[config.mk]
export PLATFORM = asap7
export DESIGN_NAME = store_buffer
export DESIGN_NICKNAME = d
export VERILOG_FILES = /design/src/rtl/mips_mem_pkg.sv /design/src/rtl/store_buffer_fwd_match.sv /design/src/rtl/store_buffer.sv
export SDC_FILE = /design/constraint.sdc
export NUM_CORES = 1
export LEC_CHECK = 0
export ABC_AREA = 1
export BUFFER_PORTS_ARGS = -buffer_cell BUFx2_ASAP7_75t_R
export CORE_MARGIN = 1
export CORE_UTILIZATION = 45
export CORNER = WC
export CTS_BUF_LIST = BUFx16f_ASAP7_75t_R
export DETAILED_ROUTE_END_ITERATION = 12
export GPL_ROUTABILITY_DRIVEN = 0
export MAX_ROUTING_LAYER = M5
export PLACE_DENSITY_LB_ADDON = 0.1
export SLEW_MARGIN = 5
export SYNTH_ARGS = -nofsm -noshare
export SYNTH_HDL_FRONTEND = slang
export SYNTH_SLANG_ARGS = --single-unit
[constraint.sdc]
# times in ps, capacitances in fF
create_clock -name clk -period 1220 [get_ports clk]
set_input_delay 122 -clock clk [delete_from_list [all_inputs] [get_ports clk]]
set_output_delay 122 -clock clk [all_outputs]
set_load 3 [all_outputs]
[src/rtl/mips_mem_pkg.sv]
// Shared memory-side parameters and the store-buffer entry layout.
// Imported by the store buffer and its forwarding search.
package mips_mem_pkg;

   localparam int SB_DEPTH = 4;
   localparam int DM_AW    = 10;
   localparam int DW       = 32;
   localparam int PC_W     = 32;

   typedef struct packed {
      logic [DM_AW-1:0] addr;
      logic [DW-1:0]    data;
      logic [PC_W-1:0]  pc;
   } sb_entry_t;

   function automatic int ptr_w(input int depth);
      return $clog2(depth);
   endfunction

endpackage

[src/rtl/store_buffer_fwd_match.sv]
// Youngest-match search over the queued stores, scanning from tail-1 back to head.
// The first valid address match in that order wins.
module sb_fwd_match #(
   parameter int DEPTH = 4,
   parameter int AW    = 10,
   parameter int DW    = 32
) (
   input  logic [AW-1:0]              addr [DEPTH],
   input  logic [DW-1:0]              data [DEPTH],
   input  logic [$clog2(DEPTH)-1:0]   tail,
   input  logic [$clog2(DEPTH):0]     count,
   input  logic [AW-1:0]              ld_addr,
   output logic                       hit,
   output logic [DW-1:0]              data_out
);
   import mips_mem_pkg::*;

   localparam int PW = ptr_w(DEPTH);
   localparam int CW = PW + 1;

   logic [PW-1:0] idx_s;

   // priority search: youngest valid entry with a matching address
   always_comb begin
      hit      = 1'b0;
      data_out = {DW{1'b0}};
      idx_s    = {PW{1'b0}};
      for (int i = 0; i < DEPTH; i++) begin
         idx_s = tail - PW'(1'b1) - PW'(i);
         if (!hit && (CW'(i) < count) && (addr[idx_s] == ld_addr)) begin
            hit      = 1'b1;
            data_out = data[idx_s];
         end else begin
            hit      = hit;
            data_out = data_out;
         end
      end
   end

endmodule

[src/rtl/store_buffer.sv]
// Store queue between the MEM stage and the single-port data memory.
// Stores retire one per cycle when no load owns the port; loads forward from the youngest queued store.
module store_buffer #(
   parameter int DEPTH = mips_mem_pkg::SB_DEPTH,
   parameter int AW    = mips_mem_pkg::DM_AW,
   parameter int DW    = mips_mem_pkg::DW
) (
   input  logic            clk,
   input  logic            reset,
   input  logic            st_valid,
   input  logic [AW-1:0]   st_addr,
   input  logic [DW-1:0]   st_data,
   input  logic [31:0]     st_pc,
   input  logic            ld_valid,
   input  logic [AW-1:0]   ld_addr,
   output logic [DW-1:0]   ld_data,
   output logic            stall,
   output logic            empty,
   output logic [AW-1:0]   dm_a,
   output logic [DW-1:0]   dm_wd,
   output logic            dm_we,
   output logic [31:0]     dm_pc,
   input  logic [DW-1:0]   dm_rd
);
   import mips_mem_pkg::*;

   localparam int PW = ptr_w(DEPTH);
   localparam int CW = PW + 1;

   logic [AW-1:0]  addr_r [DEPTH];
   logic [DW-1:0]  data_r [DEPTH];
   logic [31:0]    pc_r   [DEPTH];
   logic [PW-1:0]  head_r;
   logic [PW-1:0]  tail_r;
   logic [CW-1:0]  count_r;

   logic           full_s;
   logic           empty_s;
   logic           enq_s;
   logic           deq_s;
   logic           hit_s;
   logic [DW-1:0]  fwd_data_s;

   // occupancy and handshake decode; no drain in the reset cycle so pending stores never reach memory
   always_comb begin
      full_s  = (count_r == CW'(DEPTH));
      empty_s = (count_r == {CW{1'b0}});
      enq_s   = st_valid && !full_s;
      deq_s   = !empty_s && !ld_valid && !reset;
   end

   // head/tail pointers and entry count
   always_ff @(posedge clk) begin
      if (reset) begin
         head_r  <= {PW{1'b0}};
         tail_r  <= {PW{1'b0}};
         count_r <= {CW{1'b0}};
      end else begin
         if (enq_s) begin
            tail_r <= tail_r + PW'(1'b1);
         end
         if (deq_s) begin
            head_r <= head_r + PW'(1'b1);
         end
         case ({enq_s, deq_s})
            2'b10:   count_r <= count_r + CW'(1'b1);
            2'b01:   count_r <= count_r - CW'(1'b1);
            default: count_r <= count_r;
         endcase
      end
   end

   // entry storage, written at the tail on enqueue
   always_ff @(posedge clk) begin
      if (reset) begin
         for (int i = 0; i < DEPTH; i++) begin
            addr_r[i] <= {AW{1'b0}};
            data_r[i] <= {DW{1'b0}};
            pc_r[i]   <= 32'h0000_0000;
         end
      end else if (enq_s) begin
         addr_r[tail_r] <= st_addr;
         data_r[tail_r] <= st_data;
         pc_r[tail_r]   <= st_pc;
      end
   end

   sb_fwd_match #(
      .DEPTH (DEPTH),
      .AW    (AW),
      .DW    (DW)
   ) u_fwd (
      .addr     (addr_r),
      .data     (data_r),
      .tail     (tail_r),
      .count    (count_r),
      .ld_addr  (ld_addr),
      .hit      (hit_s),
      .data_out (fwd_data_s)
   );

   // memory port mux: a load owns the address, otherwise the head entry retires
   always_comb begin
      stall = st_valid && full_s;
      empty = empty_s;
      dm_we = deq_s;
      if (ld_valid) begin
         dm_a = ld_addr;
      end else if (empty_s) begin
         dm_a = {AW{1'b0}};
      end else begin
         dm_a = addr_r[head_r];
      end
      if (empty_s) begin
         dm_wd = {DW{1'b0}};
         dm_pc = 32'h0000_0000;
      end else begin
         dm_wd = data_r[head_r];
         dm_pc = pc_r[head_r];
      end
      if (hit_s) begin
         ld_data = fwd_data_s;
      end else begin
         ld_data = dm_rd;
      end
   end

endmodule

==> reports/qor.csv, run 1 <==
metric;value;unit
vias;27091;
postSynthAreaPerCell;0.112;um2
pre_cts_ws;163;ps
syn_nets;3325;
crit_path_end_kind;output pin;
synth_top_area_share;0.249;
clock_latency;104;ps
rows;104;
cts_hold_buf;0;
post-cts-setup-buffers;0;
power_density;1870;nW/um2
drv_cap;0;
grt_pass1_vias;24394;
drt_first_iter_violations;592;
placed_area;343;um2
root_buffer;BUFx16f;
hold_path_class;primary input to flip-flop;
fin_total_pwr;658;uW
setup_slack;38.0;ps
slew_headroom;-0.0337;
die_area;911;um2
clock_tree.buffer_depth;3;
irDropWorstVdd;1.04;mV
path_clk_slew;22;ps
die_w;30.2;um
antenna_cells;0;
wl_per_cell;3.05;um
drv_slew;72;
crit_required;1098;ps
start_util;0.453;
rsz0062_at_grt;no;
fillers;4188;
grt_max_degree;121;
synth_top_area_cell;DFFHQNx1;
finalHoldViolations;0;
yosysMostFrequentCell;AO21x1;
antenna_left;0;
synth_ff_type;DFFHQNx1;
fin_setup_tns;0;ps
cp-start-kind;flip-flop;
pin_count;229;
routed_wl;9850;um
arrival;1060;ps
yosysSeqAreaShare;0.249;
drc;0;
ctsResizeCount;0;
synthArstFlopShare;0;
grt_pass1_wl;14300;um
synthTopCellsByArea;DFFHQNx1 25%, AO21x1 14%, BUFx2 10%, AO32x1 8.9%, NOR2x1 8.6%;
ys_ff_latch;305;
core;790;um2
grt_overflow_total;0;
worst_pin_slew;331;ps
period_share;0.969;
area_growth;-1.79;%
cts_tree;done;
dp_hpwl;6320;um
cts-htree-levels;1;
cp_max_fo;61;
whs;55.6;ps
status;finished with violations;
numCtsBuffers;20;
path_class;flip-flop to output pin;
numPortBuffers;228;
skew;8.16;ps
ys_warn_count;1;
violations;slew limit;
dr.pass1.iters;4;
avgViaCountPerCell;8.39;
fmax;0.846;GHz
syn-cell-area;357;um2
fin_area;351;um2
setup_viol;0;
cts_sinks;305;
synth_commonest_cells;565 x AO21x1, 493 x BUFx2, 350 x NOR2x1, 333 x INVx1, 305 x DFFHQNx1;
die_y;30.2;um
syn_inst;3205;
grt_use_total;0.164;
min_period;1182;ps
yosysUniqueCellTypes;36;
nets;3077;
leakage;4.19;uW
drive_above_1_share;0.171;
through the flow:
step                cells  utilization
floorplan            3205            -
global placement     3196        0.435
detailed placement   3196        0.435
CTS                  3230        0.444
global route         3230        0.444
finish               3230        0.444
flip-flops by register name, summed over array words and instances, names as in the netlist, named ones only:
signal / flops
pc_r: 128
count_r: 3
tail_r: 2
addr_r: 40
head_r: 2
data_r: 128
where the power goes:
group / internal, uW / switching, uW
clock network: 95.4 / 88.7
registers: 248 / 11.0
logic: 76.6 / 134
total: 420 / 234
per-layer routing:
metal	wire, um	up-vias	global-route usage
M1	-	10172	-
M2	3780	15085	0.293
M3	4890	1620	0.268
M4	943	214	0.0304
M5	239	0	0.0187
M6	0	0	-
M7	0	-	-
cell usage in the layout (no fill, tap or decap), types with 4 or more instances in the layout:
cell and n:
AO21x1 565, NOR2x1 350, INVx1 332, DFFHQNx1 299, AO32x1 274, BUFx2 244
AOI21x1 173, NAND3x1 165, AND2x2 137, NAND2x1 124, OAI21x1 99, AND3x1 40
BUFx16f 21, OR3x1 16, BUFx3 16, XOR2x2 14, BUFx5 14, NAND3x2 10
OA21x2 10, AO22x1 10, INVx2 8, NOR3x1 8, INVx3 6, BUFx6f 5
NAND2x2 4, DFFHQNx3 4
layout make-up:
class                      instances  area (um2)  area share
sequential                       305        89.1       0.254
timing repair buffer             279        21.5      0.0614
multi-input combinational       2014         210       0.598
clock inverter                    13        1.06     0.00303
inverter                         337        15.0      0.0428
tap                              261        7.61      0.0217
clock buffer                      21        6.74      0.0192
cells by family (layout without fill, tap and decap cells):
group / count (synthesis) / count (layout) / share of synthesized area
AO/OA/AOI/OAI: 1136 / 1136 / 0.325
XOR/XNOR: 17 / 17 / 0.00771
buffers and inverters: 886 / 650 / 0.164
flip-flops: 305 / 305 / 0.249
AND/OR/NAND/NOR: 861 / 861 / 0.255
worst paths after layout:
| path | startpoint | endpoint | slack [ps] | cells past startpoint |
|---|---|---|---|---|
| worst max-delay path | tail_r[0]$_SDFFE_PP0P_ | ld_data[29] | 38 | 15 |
| worst min-delay path | st_pc[4] | pc_r[3][4]$_DFFE_PP_ | 56 | 2 |
| worst max register to register | tail_r[0]$_SDFFE_PP0P_ | data_r[46]$_SDFFE_PP0P_ | 424 | 7 |
| worst min register to register | pc_r[0][7]$_SDFFCE_PN0P_ | pc_r[0][7]$_SDFFCE_PN0P_ | 97 | 2 |
critical path, stage by stage, from the launching register on:
cell and delay (ps):
DFFHQNx3 106, BUFx5 99, XOR2x1 65, BUFx5 83, OAI21x1 53, AOI21x1 43, NOR2x1 38, NOR2x1 23
NAND2x1 18, NOR2x1 22, NAND3x1 17, AOI21x1 124, BUFx5 114, NAND3x1 25, NAND3x1 37, BUFx2 43
(Power assumes the default switching activity.)
==> run 2, diff against run 1 <==
Settings changed: SYNTH_HIERARCHICAL set to 1, SYNTH_MINIMUM_KEEP_SIZE set to 0.
==> run 2 against run 1 <==
  * The run now ends clean
  * Hold slack got worse by 1.7 ps
  * Sequential power about the same
  * Non-clock buffer count increased by 5
  * Total power increased by 6.7%
  * Global-route usage about the same
==> reports/qor.csv, run 2 <==
metric;value;unit;change
rows;103;;-0.96%
grt_use_total;0.165;;+0.000476
synth_compound_area_frac;0.402;;+0.0765
synthArstFlopShare;0;;unchanged
numPortBuffers;228;;unchanged
fmax;0.828;GHz;-2.1%
numCtsBuffers;21;;+5.0%
grt_pass1_vias;25191;;+3.3%
avgViaCountPerCell;8.17;;-2.6%
drive_above_1_share;0.263;;+0.0920
clock_latency;106;ps;+2 ps
synthXorXnorAreaFrac;0.00229;;-0.00542
pre_cts_ws;142;ps;-20.6 ps
crit_path_end_kind;output pin;;
grt_max_degree;110;;-9.1%
nets;3203;;+4.1%
path_clk_slew;21;ps;about the same
worstHoldStart;st_addr[4];;
synthTopCellsByArea;DFFHQNx1 25%, AO21x1 15%, NAND2x1 7.2%, OAI22x1 7.1%, AND2x2 7.0%;;
ys_ff_latch;305;;unchanged
cts_sinks;305;;unchanged
pin_count;229;;unchanged
drc;0;;unchanged
grt_overflow_total;0;;unchanged
leakage;5.02;uW;+20%
yosysSeqAreaShare;0.253;;+0.00470
post-cts-setup-buffers;0;;unchanged
setup_viol;0;;unchanged
period_share;0.990;;+0.0210
die_y;29.9;um;-0.87%
arrival;1086;ps;+26 ps
fin_setup_tns;0;ps;unchanged
dr.pass1.iters;4;;unchanged
start_util;0.453;;about the same
ys_warn_count;33;;+32
status;complete, no violations;;
synth_comb_area_leader;compound AO/OA/AOI/OAI gates;;
drv_slew;0;;-100%
cp-start-kind;flip-flop;;
fin_util;0.471;;+0.0266
postSynthAreaPerCell;0.115;um2;+3.0%
cp_max_fo;46;;-25%
cts_tree;done;;
skew;11.5;ps;+3.30 ps
layout_commonest_cell;AO21x1;;
synth_top_area_share;0.253;;+0.00470
synth_fa_ha_area_frac;0;;unchanged
wl_per_cell;2.88;um;-5.6%
crit_required;1098;ps;about the same
yosysMostFrequentCell;AO21x1;;
reg_top3;data_r: 128 flops, pc_r: 128 flops, addr_r: 40 flops;;
area_growth;4.04;%;
dp_hpwl;6250;um;-1.1%
root_buffer;BUFx16f;;
drt_first_iter_violations;421;;-29%
die_w;29.9;um;-0.87%
slew_headroom;0.0200;;+0.0537
syn-cell-area;351;um2;-1.9%
drv_cap;0;;unchanged
vias;27400;;+1.1%
worst_pin_slew;314;ps;-17.2 ps
yosys.area_share.simple;0.236;;-0.0188
synth_ff_type;DFFHQNx1;;
synth_commonest_cells;583 x AO21x1, 305 x DFFHQNx1, 288 x NAND2x1, 279 x AND2x2, 259 x INVx1;;
hold_path_class;primary input to flip-flop;;
irDropWorstVdd;1.16;mV;+11%
syn_inst;3055;;-4.7%
antenna_cells;0;;unchanged
path_class;flip-flop to output pin;;
power_density;1920;nW/um2;+2.7%
cts-htree-levels;1;;unchanged
routed_wl;9650;um;-2.0%
crit_path_start;tail_r[0]$_SDFFE_PP0P_;;
mostFrequentLayoutCells;582 x AO21x1, 302 x DFFHQNx1, 288 x NAND2x1, 279 x AND2x2;;
timing.rr.start;tail_r[1]$_SDFFE_PP0P_;;
fillers;4157;;-0.74%
setup_slack;12.4;ps;-25.6 ps
finalHoldViolations;0;;unchanged
syn_nets;3175;;-4.5%
core;775;um2;-1.9%
clock_tree.buffer_depth;3;;unchanged
grt_pass1_wl;14400;um;+0.64%
die_area;895;um2;-1.7%
synth_top_area_cell;DFFHQNx1;;
min_period;1208;ps;+25.6 ps
yosysUniqueCellTypes;34;;-5.6%
antenna_left;0;;unchanged
-- run 2: changes by cell type after synthesis, sizes merged, moves of 142 or more --
cell and delta:
AND2 +142, AO32 -264, BUF -270, NAND2 +164
NOR2 -159, OA21 +163, OAI22 +169
-- run 2: what timing repair did --
action | 4_1_cts | 5_1_grt
resized for setup | 0 | 4
hold buffers | 0 | 0
setup endpoints to repair | 0 | 27
hold endpoints to repair | 0 | 0
-- run 2: routing by layer --
metal | up-vias | global-route usage | wire length [um] | share of wire
M6 | 0 | - | 0 | 0
M7 | - | - | 0 | 0
M1 | 10335 | - | - | -
M3 | 1584 | 0.260 | 4630 | 0.48
M5 | 0 | 0.0177 | 205 | 0.021
M2 | 15303 | 0.308 | 3950 | 0.41
M4 | 178 | 0.0268 | 871 | 0.090
-- run 2: critical path, stage by stage (launching register included) --
cell	delay [ps]
DFFHQNx1	116
INVx6	49
XOR2x2	89
BUFx6f	73
OAI21x1	46
AOI21x1	26
NOR2x1	26
NAND2x1	23
NOR2x1	35
NAND3x2	59
INVx6	59
BUFx6f	76
NAND2x1	36
OAI21x1	23
NOR2x1	25
OAI21x1	18
AND2x2	34
AO21x1	34
BUFx2	38
-- run 2: path summary, 6_finish.rpt --
path,endpoint,depth (start not counted),slack (ps)
worst max-delay path,ld_data[16],18,12
worst max register to register,pc_r[2][29]$_SDFFCE_PN0P_,8,381
worst min register to register,pc_r[0][18]$_SDFFCE_PN0P_,1,77
worst min-delay path,addr_r[34]$_SDFFE_PP0P_,3,54
-- run 2: cell families after synthesis --
logic type | Yosys count
compound gates | 1316
xor+xnor | 5
flops | 305
simple gates | 881
buf+inv | 548
-- run 2: per-stage QoR --
step,hold slack (ps),total power [uW],instances,cell area [um2]
final,53.9,703,3355,365
after global routing,49.9,723,3355,365
after CTS,43.8,703,3353,365
after detailed placement,76.8,500,3316,355
after global placement,76.3,498,3316,355
after floorplan,74.5,468,3055,351
-- run 2: area by class of cell --
type                            count  area (um2)  area share
Multi-Input combinational cell   2202         225       0.615
Sequential cell                   305        89.0       0.244
Timing Repair Buffer              284        21.9      0.0600
Inverter                          269        12.4      0.0341
Clock buffer                       25        8.02      0.0220
Tap cell                          258        7.52      0.0206
Clock inverter                     12        1.50     0.00411
-- run 2: power by group --
group | switching [uW] | internal, uW
clock network | 94.4 | 114
logic | 142 | 85.0
registers | 10.8 | 252
==> run 3, diff against run 2 <==
Settings changed: CTS_BUF_LIST BUFx16f_ASAP7_75t_R to not set, CTS_CLUSTER_SIZE set to 28.
==> run 3 against run 2 <==
  * Hold slack got worse by 30 ps
  * Clock-buffer cell count rose by 3
  * Die area did not move
  * Final cell count rose by 0.33%
  * Total power rose by 0.94%
  * Register-to-register slack barely moved
==> reports/qor.csv, run 3 (synthesis results as in run 2) <==
metric;value;unit;change
drc;0;;unchanged
setup_viol;0;;unchanged
numPortBuffers;228;;unchanged
crit_path_end_kind;output pin;;
wl_per_cell;2.88;um;+0.17%
grt_pass1_wl;14400;um;about the same
fillers;4142;;-0.36%
status;complete, no violations;;
finalHoldViolations;0;;unchanged
area.sequential;89.0;um2;unchanged
root_buffer;BUFx8;;
cp_slowest_cell;DFFHQNx1;;
avgViaCountPerCell;8.16;;-0.10%
m4_length;864;um;-0.80%
rows;103;;unchanged
vias;27461;;+0.22%
cp-start-kind;flip-flop;;
die_w;29.9;um;unchanged
die_area;895;um2;unchanged
fmax;0.842;GHz;+1.6%
clock_tree.buffer_depth;3;;unchanged
grt_pass1_vias;25197;;+0.024%
layout_commonest_cell;AO21x1;;
path_class;flip-flop to output pin;;
mostFrequentLayoutCells;582 x AO21x1, 302 x DFFHQNx1, 288 x NAND2x1, 279 x AND2x2, 261 x BUFx2;;
m2_length;3980;um;+0.73%
start_util;0.453;;unchanged
hold_depth;3;;unchanged
clock_latency;135;ps;+29 ps
fin_setup_tns;0;ps;unchanged
cts_sinks;305;;unchanged
hold_path_class;primary input to flip-flop;;
grt_use_total;0.165;;about the same
ff2ff_path_depth;8;;unchanged
numCtsBuffers;21;;unchanged
min_period;1188;ps;-19.5 ps
cp_cell_sequence;INVx6 > XOR2x2 > BUFx8 > OAI21x1 > AOI21x1 > NOR2x1 > NAND2x1 > NOR2x1 > NAND3x2 > INVx8 > BUFx6f > NAND2x1 > OAI21x1 > NOR2x1 > OAI21x1 > AND2x2 > AO21x1 > BUFx2;;
path_delay_family;buffers and inverters;;
antenna_cells;0;;unchanged
arrival;1066;ps;-20 ps
reg_top3;data_r: 128 flops, pc_r: 128 flops, addr_r: 40 flops;;
skew;14.6;ps;+3.13 ps
cts-htree-levels;1;;unchanged
drv_slew;0;;unchanged
pin_count;229;;unchanged
leakage;5.05;uW;+0.57%
dp_hpwl;6250;um;unchanged
instances_no_fill;3366;;+0.33%
period_share;0.974;;-0.0160
power_density;1940;nW/um2;+0.57%
worst-path-stages;18;;unchanged
grt_overflow_total;0;;unchanged
area_growth;4.42;%;
core;775;um2;unchanged
routed_wl;9700;um;+0.50%
crit_required;1098;ps;about the same
worst_pin_slew;284;ps;-30.0 ps
drt_first_iter_violations;364;;-14%
drv_cap;0;;unchanged
wl_m3;4650;um;+0.48%
grt_max_degree;110;;unchanged
nets;3214;;+0.34%
cts_tree;done;;
antenna_left;0;;unchanged
slew_headroom;0.114;;+0.0936
cp.buffers_inverters;5;;unchanged
drive_above_1_share;0.266;;+0.00293
dr.pass1.iters;4;;unchanged
die_y;29.9;um;unchanged
irDropWorstVdd;1.16;mV;-0.38%
cp_slowest_stage_delay;114;ps;-2 ps
multi_input_area;225;um2;unchanged
path_clk_slew;23;ps;about the same
cts_hold_buf;0;;unchanged
cp_max_fo;46;;unchanged
post-place-cells;3316;;unchanged
[run 3: cell types whose count changed in the layout (fill, tap and decap cells not counted), sizes merged]
cell / change
INV: -2
BUF: +13
[run 3: what timing repair did]
| item | 4_1_cts | 5_1_grt |
|---|---|---|
| cloned | 0 | 1 |
| setup buffers | 0 | 10 |
| resized for setup | 0 | 13 |
| pin swaps | 0 | 3 |
| endpoints found under the setup margin | 19 | 32 |
[run 3: cell type report]
class	count	share of cell area
multi-input cells	2202	0.613
flip-flops and latches	305	0.243
repair buffers	294	0.0624
inverters	269	0.0341
clock buffers	28	0.0230
well taps	258	0.0205
clock inverters	9	0.00366
repair inverters	1	0.000239
[run 3: layer usage]
layer  track usage  part of all wire  vias to the layer above
M6               -                 0                        0
M1               -                 -                    10355
M5          0.0177             0.021                        0
M7               -                 0                        -
M4          0.0269             0.089                      182
M2           0.308              0.41                    15353
M3           0.260              0.48                     1571
[run 3: through the flow]
| step | setup slack, ps | area (um2) | power, uW | hold slack (ps) | util |
|---|---|---|---|---|---|
| finish | 31.9 | 366 | 709 | 24.4 | 0.473 |
| global route | -1.11 | 366 | 730 | 17.6 | 0.473 |
| CTS | -7.52 | 365 | 708 | 15.0 | 0.471 |
| detailed placement | 142 | 355 | 500 | 76.8 | 0.458 |
| global placement | 156 | 355 | 498 | 76.3 | 0.458 |
| floorplan | 366 | 351 | 468 | 74.5 | - |
[run 3: final timing paths]
path                                to                 startpoint  slack [ps]
max                        ld_data[16]     tail_r[0]$_SDFFE_PP0P_          32
min            addr_r[34]$_SDFFE_PP0P_                 st_addr[4]          24
max reg2reg  pc_r[2][29]$_SDFFCE_PN0P_     tail_r[1]$_SDFFE_PP0P_         380
min reg2reg  pc_r[0][18]$_SDFFCE_PN0P_  pc_r[0][18]$_SDFFCE_PN0P_          77
[run 3: power by group]
part           internal [uW]  switching (uW)  leakage, uW
clock network            120            93.7        0.201
logic                   86.1             142         4.05
registers                251            10.8        0.795
[run 3: worst register-to-register path, stage by stage (launching register included)]
cell and delay, ps:
DFFHQNx1 104, INVx4 58, BUFx5 136, NAND2x1 74
NOR2x2 74, INVx4 79, NAND2x2 115, BUFx2 135
OAI22x1 42
